### src/rtl/regfile_write_scheduler_if.sv
// Writeback requester bus for regfile_write_scheduler.
// One valid/addr/data slice per requester; the scheduler returns a one-hot (or zero) ready.
interface regfile_write_scheduler_if #(
    parameter int NUM_REQ = 3,
    parameter int ADDR_W  = 5,
    parameter int DATA_W  = 32
);
    logic [NUM_REQ-1:0]        req_valid;
    logic [NUM_REQ*ADDR_W-1:0] req_addr;
    logic [NUM_REQ*DATA_W-1:0] req_data;
    logic [NUM_REQ-1:0]        req_ready;

    // Requester side drives the request, scheduler side drives the grant.
    modport master (output req_valid, req_addr, req_data, input  req_ready);
    modport slave  (input  req_valid, req_addr, req_data, output req_ready);
endinterface

### src/rtl/regfile_write_scheduler.sv
// Register-file write port scheduler.
// Arbitrates NUM_REQ writeback requesters onto the single register-file write port
// (round-robin by default), keeps a per-register outstanding-write scoreboard fed by
// decode reservations, and reports source-operand hazards to decode.
// Build option: define REGFILE_WRITE_SCHED_FIXED_PRIO_EN for fixed lowest-index-wins
// priority (no round-robin pointer; starvation allowed).
module regfile_write_scheduler #(
    parameter int NUM_REQ = 3,
    parameter int ADDR_W  = 5,
    parameter int DATA_W  = 32,
    parameter int CNT_W   = 2
) (
    input  logic                      clock,
    input  logic                      reset,
    regfile_write_scheduler_if.slave  req,
    input  logic                      reserve_valid,
    input  logic [ADDR_W-1:0]         reserve_addr,
    output logic                      reserve_ready,
    input  logic [ADDR_W-1:0]         check_addr_1,
    input  logic [ADDR_W-1:0]         check_addr_2,
    output logic                      busy_1,
    output logic                      busy_2,
    output logic                      stall,
    output logic [ADDR_W-1:0]         rf_write_address,
    output logic [DATA_W-1:0]         rf_write_data,
    output logic                      rf_write_enable
);
    localparam int NUM_REGS = 1 << ADDR_W;
    localparam int IDX_W    = $clog2(NUM_REQ);
    localparam logic [CNT_W-1:0] CNT_MAX = '1;

    logic [NUM_REQ-1:0] grant;
    logic [IDX_W-1:0]   grant_idx;
    logic               found;
    logic               transfer;
    logic [ADDR_W-1:0]  win_addr;
    logic [DATA_W-1:0]  win_data;

    logic [CNT_W-1:0]    cnt [NUM_REGS];
    logic [NUM_REGS-1:0] inc;
    logic [NUM_REGS-1:0] dec;
    logic                do_reserve;

`ifndef REGFILE_WRITE_SCHED_FIXED_PRIO_EN
    logic [IDX_W-1:0] rr_ptr;
`endif

    // Pick the winning requester: first valid index at or after the pointer (or lowest index).
    always_comb begin
        // NOTE: every output of this block gets a default first so no path leaves it unassigned (no latch).
        grant     = '0;
        grant_idx = '0;
        found     = 1'b0;
`ifdef REGFILE_WRITE_SCHED_FIXED_PRIO_EN
        for (int k = NUM_REQ - 1; k >= 0; k--) begin
            if (req.req_valid[IDX_W'(k)]) begin
                grant_idx = IDX_W'(k);
                found     = 1'b1;
            end
        end
`else
        for (int k = 0; k < NUM_REQ; k++) begin
            logic [IDX_W-1:0] idx;
            idx = IDX_W'((int'(rr_ptr) + k) % NUM_REQ);
            if (!found && req.req_valid[idx]) begin
                grant_idx = idx;
                found     = 1'b1;
            end
        end
`endif
        if (found && !reset) begin
            grant[grant_idx] = 1'b1;
        end
    end

    assign req.req_ready = grant;
    assign transfer      = |grant;
    assign win_addr      = req.req_addr[grant_idx * ADDR_W +: ADDR_W];
    assign win_data      = req.req_data[grant_idx * DATA_W +: DATA_W];

    // Register the winner onto the write port; writes to r0 are accepted but never enabled.
    always_ff @(posedge clock) begin
        // NOTE: state is assigned with <= so every flop samples pre-edge values regardless of statement order.
        if (reset) begin
            rf_write_enable  <= 1'b0;
            rf_write_address <= '0;
            rf_write_data    <= '0;
        end else if (transfer) begin
            rf_write_enable  <= (win_addr != '0);
            rf_write_address <= win_addr;
            rf_write_data    <= win_data;
        end else begin
            rf_write_enable  <= 1'b0;
        end
    end

`ifndef REGFILE_WRITE_SCHED_FIXED_PRIO_EN
    // Advance the round-robin pointer past the requester that just transferred.
    always_ff @(posedge clock) begin
        if (reset) begin
            rr_ptr <= '0;
        end else if (transfer) begin
            rr_ptr <= (int'(grant_idx) == NUM_REQ - 1) ? '0 : grant_idx + 1'b1;
        end
    end
`endif

    assign reserve_ready = !reset && ((reserve_addr == '0) || (cnt[reserve_addr] != CNT_MAX));
    assign do_reserve    = reserve_valid && reserve_ready && (reserve_addr != '0);

    // Per-register increment (reservation) and decrement (write retiring this edge) requests.
    always_comb begin
        inc = '0;
        dec = '0;
        if (do_reserve) begin
            inc[reserve_addr] = 1'b1;
        end
        if (rf_write_enable) begin
            dec[rf_write_address] = 1'b1;
        end
    end

    // Scoreboard counters; r0 stays zero, collisions cancel, a retire at zero saturates.
    always_ff @(posedge clock) begin
        if (reset) begin
            // NOTE: this array is control state, not data storage, so it is cleared on reset.
            for (int r = 0; r < NUM_REGS; r++) begin
                cnt[r] <= '0;
            end
        end else begin
            for (int r = 1; r < NUM_REGS; r++) begin
                if (inc[r] && !dec[r]) begin
                    cnt[r] <= cnt[r] + 1'b1;
                end else if (dec[r] && !inc[r] && (cnt[r] != '0)) begin
                    cnt[r] <= cnt[r] - 1'b1;
                end
            end
        end
    end

    assign busy_1 = (check_addr_1 != '0) && (cnt[check_addr_1] != '0);
    assign busy_2 = (check_addr_2 != '0) && (cnt[check_addr_2] != '0);
    assign stall  = busy_1 || busy_2;

endmodule

### src/flat_wrapper.sv
// flat-port wrapper written by rule: the top's interface ports become plain ports
module regfile_write_scheduler_flat 
#(
    parameter int NUM_REQ = 3,
    parameter int ADDR_W  = 5,
    parameter int DATA_W  = 32,
    parameter int CNT_W   = 2
)
  (clock, reset, reserve_valid, reserve_addr, reserve_ready, check_addr_1, check_addr_2, busy_1, busy_2, stall, rf_write_address, rf_write_data, rf_write_enable, req_req_valid, req_req_addr, req_req_data, req_req_ready);
  regfile_write_scheduler_if #(.NUM_REQ(NUM_REQ), .ADDR_W(ADDR_W), .DATA_W(DATA_W)) req_i ();
  input  logic clock;
  input  logic reset;
  input  logic reserve_valid;
  input  logic [ADDR_W-1:0] reserve_addr;
  output logic reserve_ready;
  input  logic [ADDR_W-1:0] check_addr_1;
  input  logic [ADDR_W-1:0] check_addr_2;
  output logic busy_1;
  output logic busy_2;
  output logic stall;
  output logic [ADDR_W-1:0] rf_write_address;
  output logic [DATA_W-1:0] rf_write_data;
  output logic rf_write_enable;
  input wire logic [$bits(req_i.req_valid)-1:0] req_req_valid;
  input wire logic [$bits(req_i.req_addr)-1:0] req_req_addr;
  input wire logic [$bits(req_i.req_data)-1:0] req_req_data;
  output wire logic [$bits(req_i.req_ready)-1:0] req_req_ready;
  assign req_i.req_valid = req_req_valid;
  assign req_i.req_addr = req_req_addr;
  assign req_i.req_data = req_req_data;
  assign req_req_ready = req_i.req_ready;
  regfile_write_scheduler #(.NUM_REQ(NUM_REQ), .ADDR_W(ADDR_W), .DATA_W(DATA_W), .CNT_W(CNT_W)) u_core (.clock(clock), .reset(reset), .req(req_i), .reserve_valid(reserve_valid), .reserve_addr(reserve_addr), .reserve_ready(reserve_ready), .check_addr_1(check_addr_1), .check_addr_2(check_addr_2), .busy_1(busy_1), .busy_2(busy_2), .stall(stall), .rf_write_address(rf_write_address), .rf_write_data(rf_write_data), .rf_write_enable(rf_write_enable));
endmodule
### config.mk
export PLATFORM = ihp-sg13g2
export DESIGN_NAME = regfile_write_scheduler_flat
export DESIGN_NICKNAME = d
export VERILOG_FILES = /design/src/rtl/regfile_write_scheduler_if.sv /design/src/rtl/regfile_write_scheduler.sv /design/src/flat_wrapper.sv
export SDC_FILE = /design/constraint.sdc
export NUM_CORES = 1
export LEC_CHECK = 0
export BUFFER_PORTS_ARGS = -buffer_cell sg13g2_buf_2
export CAP_MARGIN = 20
export CORE_UTILIZATION = 55
export DETAILED_ROUTE_END_ITERATION = 6
export PLACE_DENSITY = 0.76
export SYNTH_ARGS = -nofsm -noshare
export SYNTH_HDL_FRONTEND = slang
export SYNTH_SLANG_ARGS = --single-unit
### constraint.sdc
create_clock -name clock -period 2.33 [get_ports clock]
set_clock_uncertainty 0.05 [all_clocks]
set_input_delay 0.233 -clock clock [delete_from_list [all_inputs] [get_ports clock]]
set_output_delay 0.233 -clock clock [all_outputs]
set_load 0.02 [all_outputs]
### ihp-sg13g2_excerpts/config.mk
# Excerpt of ihp-sg13g2/config.mk
# A value set with ?= is a default, which the design's own settings replace.
export DONT_USE_CELLS += \
sg13g2_lgcp_1 \
sg13g2_sighold \
sg13g2_slgcp_1 \
sg13g2_dfrbp_2
export CORE_MARGIN ?= 17.5
export PLACE_DENSITY ?= 0.65
export MIN_ROUTING_LAYER    ?= Metal2
export MAX_ROUTING_LAYER    ?= Metal5
### ihp-sg13g2_excerpts/tech.lef
# Excerpt of ihp-sg13g2/lef/sg13g2_tech.lef
LAYER Metal1
  TYPE ROUTING ;
  DIRECTION HORIZONTAL ;
  PITCH 0.42 ;
  WIDTH 0.16 ;
END Metal1
LAYER Metal2
  TYPE ROUTING ;
  DIRECTION VERTICAL ;
  PITCH 0.48 ;
  WIDTH 0.20 ;
END Metal2
LAYER Metal3
  TYPE ROUTING ;
  DIRECTION HORIZONTAL ;
  PITCH 0.42 ;
  WIDTH 0.20 ;
END Metal3
LAYER Metal4
  TYPE ROUTING ;
  DIRECTION VERTICAL ;
  PITCH 0.48 ;
  WIDTH 0.20 ;
END Metal4
LAYER Metal5
  TYPE ROUTING ;
  DIRECTION HORIZONTAL ;
  PITCH 0.42 ;
  WIDTH 0.20 ;
END Metal5
# Excerpt of ihp-sg13g2/lef/sg13g2_stdcell.lef
SITE CoreSite
  CLASS CORE ;
  SIZE 0.48 BY 3.78 ;
END CoreSite
### ihp-sg13g2_excerpts/setRC.tcl
# Excerpt of ihp-sg13g2/setRC.tcl
# Resistance in kohm and capacitance in pF, per um of wire. Final timing uses extracted values instead.
set_layer_rc -layer Metal2 -resistance 2.53519E-03 -capacitance 1.69121E-04
set_layer_rc -layer Metal3 -resistance 1.54329E-03 -capacitance 1.82832E-04
set_layer_rc -layer Metal4 -resistance 6.31424E-04 -capacitance 1.66454E-04
set_layer_rc -layer Metal5 -resistance 6.84051E-04 -capacitance 8.57431E-05
set_wire_rc -signal -resistance 2.07259E-03 -capacitance 1.73072E-04
set_wire_rc -clock -resistance 2.48603E-03 -capacitance 1.44812E-04
### ihp-sg13g2_excerpts/cells.lib
/* An excerpt, not the whole library; the values are those that the flow read. Cells: for some kinds
   of gate, the type with the most instances after synthesis of the first run. It also covers part
   of the worst setup path after layout of the first run. Some of that path's arcs have their delay
   table, with only the index points near the path's slews and loads. Everything else is left out.
   */
/* ihp-sg13g2/lib/sg13g2_stdcell_typ_1p20V_25C.lib */
library (sg13g2_stdcell_typ_1p20V_25C) {
  delay_model : table_lookup;
  capacitive_load_unit (1,pf);
  leakage_power_unit : "1pW";
  time_unit : "1ns";
  voltage_unit : "1V";
  nom_temperature : 25;
  nom_voltage : 1.2;
  operating_conditions (sg13g2_stdcell_typ_1p20V_25C) {
    process : 1;
    temperature : 25;
    voltage : 1.2;
  }
  lu_table_template (TIMING_DELAY_7x7ds1) {
    variable_1 : input_net_transition;
    variable_2 : total_output_net_capacitance;
  }
  cell (sg13g2_a21oi_1) {
    area : 9.072;
    cell_leakage_power : 114.477;
    pin (Y) {
      direction : "output";
      function : "!((A1*A2)+B1)";
    }
    pin (A1) {
      direction : "input";
      capacitance : 0.00301392;
    }
    pin (A2) {
      direction : "input";
      capacitance : 0.00304949;
    }
    pin (B1) {
      direction : "input";
      capacitance : 0.00287829;
    }
  }
  cell (sg13g2_and2_1) {
    area : 9.072;
    pin (X) {
      direction : "output";
      function : "(A*B)";
      timing () {
        related_pin : "A";
        timing_sense : positive_unate;
        timing_type : combinational;
        cell_fall (TIMING_DELAY_7x7ds1) {
          index_1 ("0.0966, 0.174");
          index_2 ("0.039, 0.0648");
          values ( \
            "0.182314, 0.239771", \
            "0.205039, 0.262522" \
          );
        }
      }
    }
    pin (A) {
      direction : "input";
      capacitance : 0.00254256;
    }
    pin (B) {
      direction : "input";
      capacitance : 0.00253612;
    }
  }
  cell (sg13g2_dfrbpq_1) {
    area : 48.9888;
    cell_leakage_power : 510.516;
    pin (Q) {
      direction : "output";
      function : "IQ";
      timing () {
        related_pin : "CLK";
        timing_sense : non_unate;
        timing_type : rising_edge;
        cell_fall (TIMING_DELAY_7x7ds1) {
          index_1 ("0.0186, 0.0966, 0.174");
          index_2 ("0.0234, 0.039");
          values ( \
            "0.209118, 0.243731", \
            "0.246853, 0.281603", \
            "0.272107, 0.306819" \
          );
        }
      }
    }
    pin (CLK) {
      direction : "input";
      capacitance : 0.00276968;
    }
    pin (D) {
      direction : "input";
      capacitance : 0.00141962;
    }
    pin (RESET_B) {
      direction : "input";
      capacitance : 0.00508666;
    }
    ff (IQ,IQN) {
      clear : "RESET_B'";
      clocked_on : "CLK";
      next_state : "D";
    }
  }
  cell (sg13g2_nand2_1) {
    area : 7.2576;
    cell_leakage_power : 81.2456;
    pin (Y) {
      direction : "output";
      function : "!(A*B)";
    }
    pin (A) {
      direction : "input";
      capacitance : 0.00288593;
    }
    pin (B) {
      direction : "input";
      capacitance : 0.00297812;
    }
  }
  cell (sg13g2_nand3_1) {
    area : 9.072;
    pin (Y) {
      direction : "output";
      function : "!(A*B*C)";
      timing () {
        related_pin : "C";
        timing_sense : negative_unate;
        timing_type : combinational;
        cell_rise (TIMING_DELAY_7x7ds1) {
          index_1 ("0.0186, 0.0966");
          index_2 ("0.001, 0.0234, 0.039");
          values ( \
            "0.0313866, 0.0958941, 0.139441", \
            "0.0617536, 0.139592, 0.184045" \
          );
        }
      }
    }
    pin (A) {
      direction : "input";
      capacitance : 0.00287977;
    }
    pin (B) {
      direction : "input";
      capacitance : 0.00300949;
    }
    pin (C) {
      direction : "input";
      capacitance : 0.00297917;
    }
  }
  cell (sg13g2_nor2_1) {
    area : 7.2576;
    cell_leakage_power : 82.9235;
    pin (Y) {
      direction : "output";
      function : "!(A+B)";
      timing () {
        related_pin : "B";
        timing_sense : negative_unate;
        timing_type : combinational;
        cell_rise (TIMING_DELAY_7x7ds1) {
          index_1 ("0.0966, 0.174, 0.3294");
          index_2 ("0.001, 0.0234");
          values ( \
            "0.0583183, 0.203188", \
            "0.0706742, 0.236449", \
            "0.0875366, 0.294866" \
          );
        }
      }
    }
    pin (A) {
      direction : "input";
      capacitance : 0.00304068;
    }
    pin (B) {
      direction : "input";
      capacitance : 0.00291906;
    }
  }
  cell (sg13g2_o21ai_1) {
    area : 9.072;
    cell_leakage_power : 126.64;
    pin (Y) {
      direction : "output";
      function : "!((A1+A2)*B1)";
    }
    pin (A1) {
      direction : "input";
      capacitance : 0.00337155;
    }
    pin (A2) {
      direction : "input";
      capacitance : 0.0033406;
    }
    pin (B1) {
      direction : "input";
      capacitance : 0.00320963;
    }
  }
  cell (sg13g2_or4_1) {
    area : 14.5152;
    pin (X) {
      direction : "output";
      function : "(A+B+C+D)";
      timing () {
        related_pin : "B";
        timing_sense : positive_unate;
        timing_type : combinational;
        cell_fall (TIMING_DELAY_7x7ds1) {
          index_1 ("0.0186, 0.0966");
          index_2 ("0.001, 0.0234");
          values ( \
            "0.181325, 0.268258", \
            "0.207851, 0.294941" \
          );
        }
      }
    }
    pin (A) {
      direction : "input";
      capacitance : 0.00258785;
    }
    pin (B) {
      direction : "input";
      capacitance : 0.00249715;
    }
    pin (C) {
      direction : "input";
      capacitance : 0.00246439;
    }
    pin (D) {
      direction : "input";
      capacitance : 0.00238229;
    }
  }
}
Word-level counts from Yosys, hierarchy flattened
Memories as Yosys holds them, arrays and structs flattened.
Cells that the tools add are included.
{ "word_totals": {"mem_bits_rw": 64, "latch_bits": 0, "in_bits": 132, "reg_bits": 40, "n_memories": 1, "wordCells": 664, "output_inout_bits": 45, "rom_bits": 0} }
{ "memory_table": {"columns": ["name", "words", "width", "rd", "rd_clocked_by_memory_dff", "write_ports", "line", "source"], "rows": [
  ["u_core.cnt", 32, 2, 34, 0, 32, "regfile_write_scheduler.sv:39", "logic [CNT_W-1:0] cnt [NUM_REGS];"]
]} }
{ "classes": {"n_mul": 1, "addsub": 65, "reduce_logical": 211, "shift": 2, "magnitude_cmp": 9, "eq_ne": 2, "n_bitwise": 63, "muxes": 303, "div_mod_pow": 3} }
{ "ops": {"columns": ["cell", "count"], "rows": [
  ["two-way mux 1 bit", 228],
  ["two-way mux 2 bit", 66],
  ["logical AND 1 bit", 104],
  ["variable part select 96 x 8 -> 32 bit", 1],
  ["nonzero test 2 bit", 33],
  ["logical NOT 1 bit", 65],
  ["adder 2 x 1 -> 2 bit (second input constant)", 32],
  ["modulo 32 x 3 -> 32 bit (second input constant)", 2],
  ["two-way mux 32 bit", 2],
  ["OR 1 bit", 62],
  ["subtractor 2 x 1 -> 2 bit (second input constant)", 31],
  ["modulo 3 x 3 -> 32 bit (second input constant)", 1],
  ["nonzero test 5 bit", 4],
  ["variable part select 15 x 6 -> 5 bit", 1],
  ["less-than comparator 2 x 3 -> 1 bit (second input constant)", 4],
  ["less-than comparator 5 x 6 -> 1 bit (second input constant)", 2],
  ["demux 1 bit (select 5 bit)", 2],
  ["greater-or-equal comparator 5 x 1 -> 1 bit (second input constant)", 2],
  ["binary-select mux 1 bit (select 2 bit)", 3],
  ["logical NOT 5 bit", 1],
  ["multiplier 2 x 3 -> 5 bit (second input constant)", 1],
  ["adder 2 x 1 -> 3 bit (second input constant)", 1],
  ["adder 2 x 2 -> 3 bit (second input constant)", 1],
  ["two-way mux 3 bit", 1],
  ["8 further kinds", 9]
]} }

Depth between registers and ports, before layout
Gate-level depths: netlist of the first run.
{ "logic_depth": {"word_depth": 18, "mapped_depth": 15, "ltp_nobuf": 9} }

Least setup slack after synthesis of the first run
Ideal clock, no wire load.
{ "synth_timing": {"kind": "input port to flip-flop", "from": "input reserve_addr[0]", "to": "memory u_core.cnt[20][0]", "path_buffers": 4, "stages": 13, "setup_slack_ps": 570, "arrival_time_ps": 1572, "required_time_ps": 2142, "setup_time_ps": 138, "cell_sequence": "buf_8 buf_16 mux2_1 nand2_1 nand4_1 mux2_1 or4_1 buf_4 and2_1 buf_4 nor4_2 xnor2_1 a221oi_1"} }
{ "synth_rtl": {"columns": ["element", "line", "source"], "rows": [
  ["start, declared", "flat_wrapper.sv:14", "input logic [ADDR_W-1:0] reserve_addr;"],
  ["end, declared", "regfile_write_scheduler.sv:39", null]
]} }

Cells and area after synthesis of the first run, for the excerpt's cell types
{ "synth_cell_usage": {"columns": ["cell", "count", "area_um2"], "rows": [
  ["nor2_1", 147, 1066.9],
  ["dfrbpq_1", 102, 4996.9],
  ["o21ai_1", 102, 925.3],
  ["nand2_1", 92, 667.7],
  ["a21oi_1", 76, 689.5],
  ["nand3_1", 34, 308.4],
  ["and2_1", 23, 208.7],
  ["or4_1", 3, 43.5],
  ["types not in the excerpt (30)", 467, 5451.8],
  ["total", 1046, 14358.7]
]} }

Worst setup path after layout of the first run, arc by arc
Extracted parasitics: loads include the wires, and delays are computed at the effective capacitance, not at the whole load.
{ "layout_path_start": {"kind": "flip-flop to output port", "launch_clk_at_ns": 0.3017} }
{ "layout_path_arcs": {"columns": ["cell", "arc", "edge_in_out", "wire_delay_in_ns", "in_slew_ns", "fanout", "load_cap_pF", "arc_delay_ns"], "rows": [
  ["dfrbpq_1", "CLK -> Q", "rise -> fall", 0.0000, 0.0293, 5, 0.0307, 0.2301],
  ["mux2_1", "A1 -> X", "fall -> fall", 0.0008, 0.0997, 1, 0.0084, 0.1547],
  ["nand3_1", "C -> Y", "fall -> rise", 0.0002, 0.0503, 1, 0.0057, 0.0583],
  ["nand4_1", "C -> Y", "rise -> fall", 0.0001, 0.0486, 1, 0.0044, 0.1165],
  ["mux2_1", "A1 -> X", "fall -> fall", 0.0000, 0.0919, 1, 0.0038, 0.1361],
  ["or4_1", "B -> X", "fall -> fall", 0.0000, 0.0383, 4, 0.0192, 0.2585],
  ["and2_1", "A -> X", "fall -> fall", 0.0001, 0.0967, 7, 0.0516, 0.2095],
  ["nor2_1", "B -> Y", "fall -> rise", 0.0015, 0.1646, 1, 0.0068, 0.1112],
  ["buf_2", "A -> X", "rise -> rise", 0.0001, 0.0939, 1, 0.0220, 0.1248]
]} }
{ "layout_capture": {"arrival_time_ns": 1.7044, "required_time_ns": 2.0470, "setup_slack_ns": 0.3426} }

==> results.ini, run 1 <==
[clocking]
holdBufCountCts=0
clock_sinks=102
htree_levels=4
cts-root-buf=buf_8
cts_setup_buffers=0
cts.clk_slew.worst_paths_ps=30
tritoncts=built
insertion_delay_ps=300
cts_buffers=17
cts_resized=0
cts.path.max_buffers=2

[global_routing]
grt_pass1_vias=8216
grt_pass1_wl_microns=53500
grt_max_degree=17
antenna_found_initial=0
grt-ovfl-total=0
track_usage_pct=12.0

[worst_hold_path]
holdPathStages=4
hold_start=req_req_data[27]
hold_end=u_core.rf_write_data[27]
hold_class=input port to flop

[critical_path]
crit_type=flop to output port
crit_path_max_fanout=7
reg2reg_from=u_core.cnt[5][1]
end_kind=output port
start_kind=flop
r2r_cells=11
arrival_ps=1700
crit_required_ps=2050
reg2reg_setup_slack_ps=420
regToRegEndpoint=u_core.cnt[27][0]

[synth]
ys_warn_count=1
synthCells=1046
netlist_area_sq_um=14400
synth_area_per_cell_sq_um=13.7
ys_types=38
ys_ff_latch=102
seq_area_frac_synth_pct=34.8

[route]
route.detailed.drc=0
drt-wirelength-per-cell_microns=25.7
avgViaCountPerCell=6.12
num_vias=8220
drt_first_iter_violations=469
wirelength_microns=34500
final_antenna_net_count=0
first_pass_iters=4

[placed_design]
io_buffers=176
gp_congestion=0.644
numPlacedInstances=1317
hpwlAfterDp_microns=28000

[timing]
rsz0062_at_grt=no
fin_crit_ps=1990
clock.fmax_mhz=503
setup_viol=0
fanout_violations=1
fin_setup_tns_ps=0
slew_viol_final=0
maxSlewHeadroom_pct=85.3
hold_violations=0
period_share_pct=85.3
tightestPinTransition_ps=369

[finish]
area_delta_synth_final_pct=20.3
layout_common_cells=buf_2, nor2_1, o21ai_1, dfrbpq_1, tiehi
diodes=0
finalNetCount=1468
drive_above_1_share_pct=15.6
layout_commonest_cell=buf_2
final_util_pct=67.5
layoutNonFillerInstCount=1344

[outcome]
outcome=finished, violations left
violations=fanout limit

[power_and_ir_drop]
p_sw_share_pct=19.2
power_density_nw_per_um2=269
p_leak_nw=600
pwr-share-clk_pct=33.9
internal_power_w=0.00375
p_seq_share_pct=53.7
p_switching_w=0.000892
combPwrFrac_pct=12.4
total_power_w=0.00464
ir_drop_v=0.0136

[die]
io_pins=177
row_count=42
die_w_microns=197
start_util_pct=56.1
dieArea_sq_um=38600
core_sq_um=25600
tap_cells=0
fp.dieH_microns=197

[run]
cap_viol_max_count=0

stage by stage:
stage          worst slack [ps]  hold WS, ps  cell area, sq um
2_1_floorplan               570          249             15100
3_3_place_gp                228          247             16500
3_5_place_dp                183          251             16500
4_1_cts                     300          117             17300
5_1_grt                     186          108             17300
6_report                    343          138             17300
how the worst max path moves through the flow:
stage | from | to | slack, ps | cells after the start
final | u_core.cnt[5][1] | reserve_ready | 340 | 8
after global routing | u_core.cnt[5][1] | reserve_ready | 190 | 8
after CTS | u_core.cnt[5][1] | reserve_ready | 300 | 8
after detailed placement | reserve_addr[0] | u_core.cnt[27][0] | 180 | 14
after global placement | reserve_addr[0] | u_core.cnt[26][0] | 230 | 14
after floorplan | reserve_addr[0] | u_core.cnt[20][0] | 570 | 13
power groups by stage:
stage / registers, W / logic [W] / clock network, W
2_1_floorplan: 0.00254 / 0.000323 / 0
3_3_place_gp: 0.00251 / 0.000561 / 0
3_5_place_dp: 0.00252 / 0.000566 / 0
4_1_cts: 0.00249 / 0.000567 / 0.00160
5_1_grt: 0.00250 / 0.000625 / 0.00167
6_report: 0.00249 / 0.000575 / 0.00157
metal layers:
metal   GRT usage (%)  share of wire, %  wire (microns)
Metal3           20.6                49           16800
Metal5              0              0.25              87
Metal2           27.9                46           15900
Metal4         0.0458               4.9            1690
critical path, stage by stage (launching register included):
cell and delay (ps):
dfrbpq_1 230, mux2_1 150, nand3_1 60, nand4_1 120, mux2_1 140, or4_1 260
and2_1 210, nor2_1 110, buf_2 120
kinds of logic after synthesis:
family	after synthesis	share of synthesized area [%]
flip-flops	102	34.8
buffers and inverters	122	7.32
multiplexers	37	7.18
XOR/XNOR	7	0.708
AND/OR/NAND/NOR	528	32.5
AO/OA/AOI/OAI	249	17.5
other	1	0.0505
cell type report:
type | count | area (sq um)
fill | 1349 | 8330
multi-input combinational | 821 | 8300
sequential | 102 | 5000
timing repair buffer | 265 | 2280
clock buffer | 17 | 749
tie | 102 | 740
inverter | 27 | 147
clock inverter | 10 | 54.4
synth_stat cells, drive strengths merged:
cell    count  area [sq um]
nor4       15           218
nand2      93           679
a21o       48           610
nand4      22           240
and2       23           209
dfrbpq    102          5000
or4         3          43.5
a221oi      9           131
or3         3          38.1
nand3      34           308
and4        4          58.1
mux4       18           686
a21oi      77           704
o21ai     102           925
or2         8          72.6
nor2b      40           367
inv        27           147
and3       23           292
xor2        2          29.0
tiehi       1          7.26
nand3b      8           102
nor2      148          1080
nand2b     43           390
buf        95           904
nor3       61           568
xnor2       5          72.6
mux2       19           345
a22oi      13           141
sequential cells by signal, indices dropped and copies added (netlist names):
name / cells
u_core.rf_write_enable: 1
u_core.cnt: 62
u_core.rf_write_address: 5
u_core.rf_write_data: 32
u_core.rr_ptr: 2
Note: power is estimated with default switching activity, not from simulation.
==> run 2, diff against run 1 <==
Settings changed: CORE_UTILIZATION 55 to 48, PLACE_DENSITY 0.76 to 0.67.
==> results.ini, run 2 (synthesis results as in run 1) <==
[outcome]
outcome=finished, violations left
violations=fanout limit

[critical_path]
r2r_cells=10
arrival_ps=1870
crit_path_max_fanout=8
crit_type=input port to output port
crit_start=reserve_addr[0]
reg2reg_from=u_core.cnt[4][1]
crit_required_ps=2050
reg2reg_setup_slack_ps=450
regToRegEndpoint=u_core.cnt[31][0]
end_kind=output port
start_kind=input port

[power_and_ir_drop]
internal_power_w=0.00375
combPwrFrac_pct=12.5
pwr-share-clk_pct=33.9
power_density_nw_per_um2=269
p_seq_share_pct=53.6
p_leak_nw=830
p_sw_share_pct=19.4
p_switching_w=0.000904
ir_drop_v=0.00762

[timing]
fin_crit_ps=2160
rsz0062_at_grt=no
fin_setup_tns_ps=0
maxSlewHeadroom_pct=77.4
tightestPinTransition_ps=565
setup_viol=0
fanout_violations=1
hold_violations=0
slew_viol_final=0
timing.final.ws_setup_ps=173
period_share_pct=92.6
clock.fmax_mhz=464

[clocking]
cts.clk_slew.worst_paths_ps=30
cts_resized=0
tritoncts=built
htree_levels=4
insertion_delay_ps=310
cts_setup_buffers=0
cts.path.max_buffers=2
cts_buffers=17
cts-root-buf=buf_8
clock_sinks=102
holdBufCountCts=0

[route]
route.detailed.drc=0
num_vias=8122
avgViaCountPerCell=6.03
drt-wirelength-per-cell_microns=26.6
first_pass_iters=5
wirelength_microns=35700
final_antenna_net_count=0
drt_first_iter_violations=528

[placed_design]
gp_congestion=0.672
pre_cts_ws_ps=22.1
io_buffers=176
place_area_sq_um=16500
hpwlAfterDp_microns=29300

[global_routing]
grt_pass1_wl_microns=54400
grt_pass1_vias=8258
antenna_found_initial=0
grt-ovfl-total=0
grt_max_degree=17
track_usage_pct=11.1

[worst_hold_path]
holdPathStages=4
hold_end=u_core.rf_write_data[17]
hold_class=input port to flop
hold_start=req_req_data[17]

[finish]
largest_reg_flops=62
diodes=0
design_area_sq_um=17300
layout_common_cells=buf_2, nor2_1, o21ai_1, dfrbpq_1, tiehi
finalNetCount=1470
area_delta_synth_final_pct=20.5
regMostFlops=u_core.cnt
layout_commonest_cell=buf_2
drive_above_1_share_pct=15.8
reg_top3=u_core.cnt: 62 flops, u_core.rf_write_data: 32 flops, u_core.rf_write_address: 5 flops

[die]
core_sq_um=29300
dieArea_sq_um=43200
fp.dieH_microns=208
row_count=45
start_util_pct=49.0
io_pins=177
die_w_microns=208
tap_cells=0

[run]
cap_viol_max_count=0

-- run 2: metal layers --
layer	global-route usage (%)	up-vias	wire, microns
Metal1	-	4212	-
Metal2	24.6	3637	16500
Metal3	19.6	267	17500
Metal4	0.564	6	1740
Metal5	0	-	19
-- run 2: final cells by class --
type / count / area, sq um
clock inverter: 10 / 54.4
fill: 1651 / 12000
inverter: 27 / 147
tie: 102 / 740
clock buffer: 17 / 749
multi-input combinational: 821 / 8300
sequential: 102 / 5000
timing repair buffer: 267 / 2310
-- run 2: through the flow --
| step | instances | hold WS, ps | utilization, % | power (W) |
|---|---|---|---|---|
| finish | 1346 | 139 | 59.0 | 0.00465 |
| global route | 1346 | 88.8 | 59.0 | 0.00482 |
| CTS | 1346 | 106 | 59.0 | 0.00469 |
| detailed placement | 1319 | 251 | 56.3 | 0.00309 |
| global placement | 1318 | 249 | 56.2 | 0.00309 |
| floorplan | 1147 | 249 | - | 0.00286 |
-- run 2: worst max-delay path by stage --
stage / slack, ps / to / cells after the start
after floorplan: 570 / u_core.cnt[20][0] / 13
after global placement: 250 / u_core.cnt[16][0] / 12
after detailed placement: 20 / u_core.cnt[16][0] / 13
after CTS: 190 / reserve_ready / 11
after global routing: 60 / reserve_ready / 11
final: 170 / reserve_ready / 11
-- run 2: power by group through the flow --
stage | logic, W | registers [W] | clock network [W]
detailed placement | 0.000578 | 0.00252 | 0
global placement | 0.000575 | 0.00251 | 0
floorplan | 0.000323 | 0.00254 | 0
global route | 0.000638 | 0.00250 | 0.00169
CTS | 0.000580 | 0.00249 | 0.00162
finish | 0.000582 | 0.00249 | 0.00158
-- run 2: critical path: stages --
cell      delay [ps]
buf_2            100
buf_8             90
buf_1            170
buf_1            170
mux2_1           180
a221oi_1         160
nand4_1          140
a21o_1           200
and2_1           210
nor2_1            90
buf_2            120
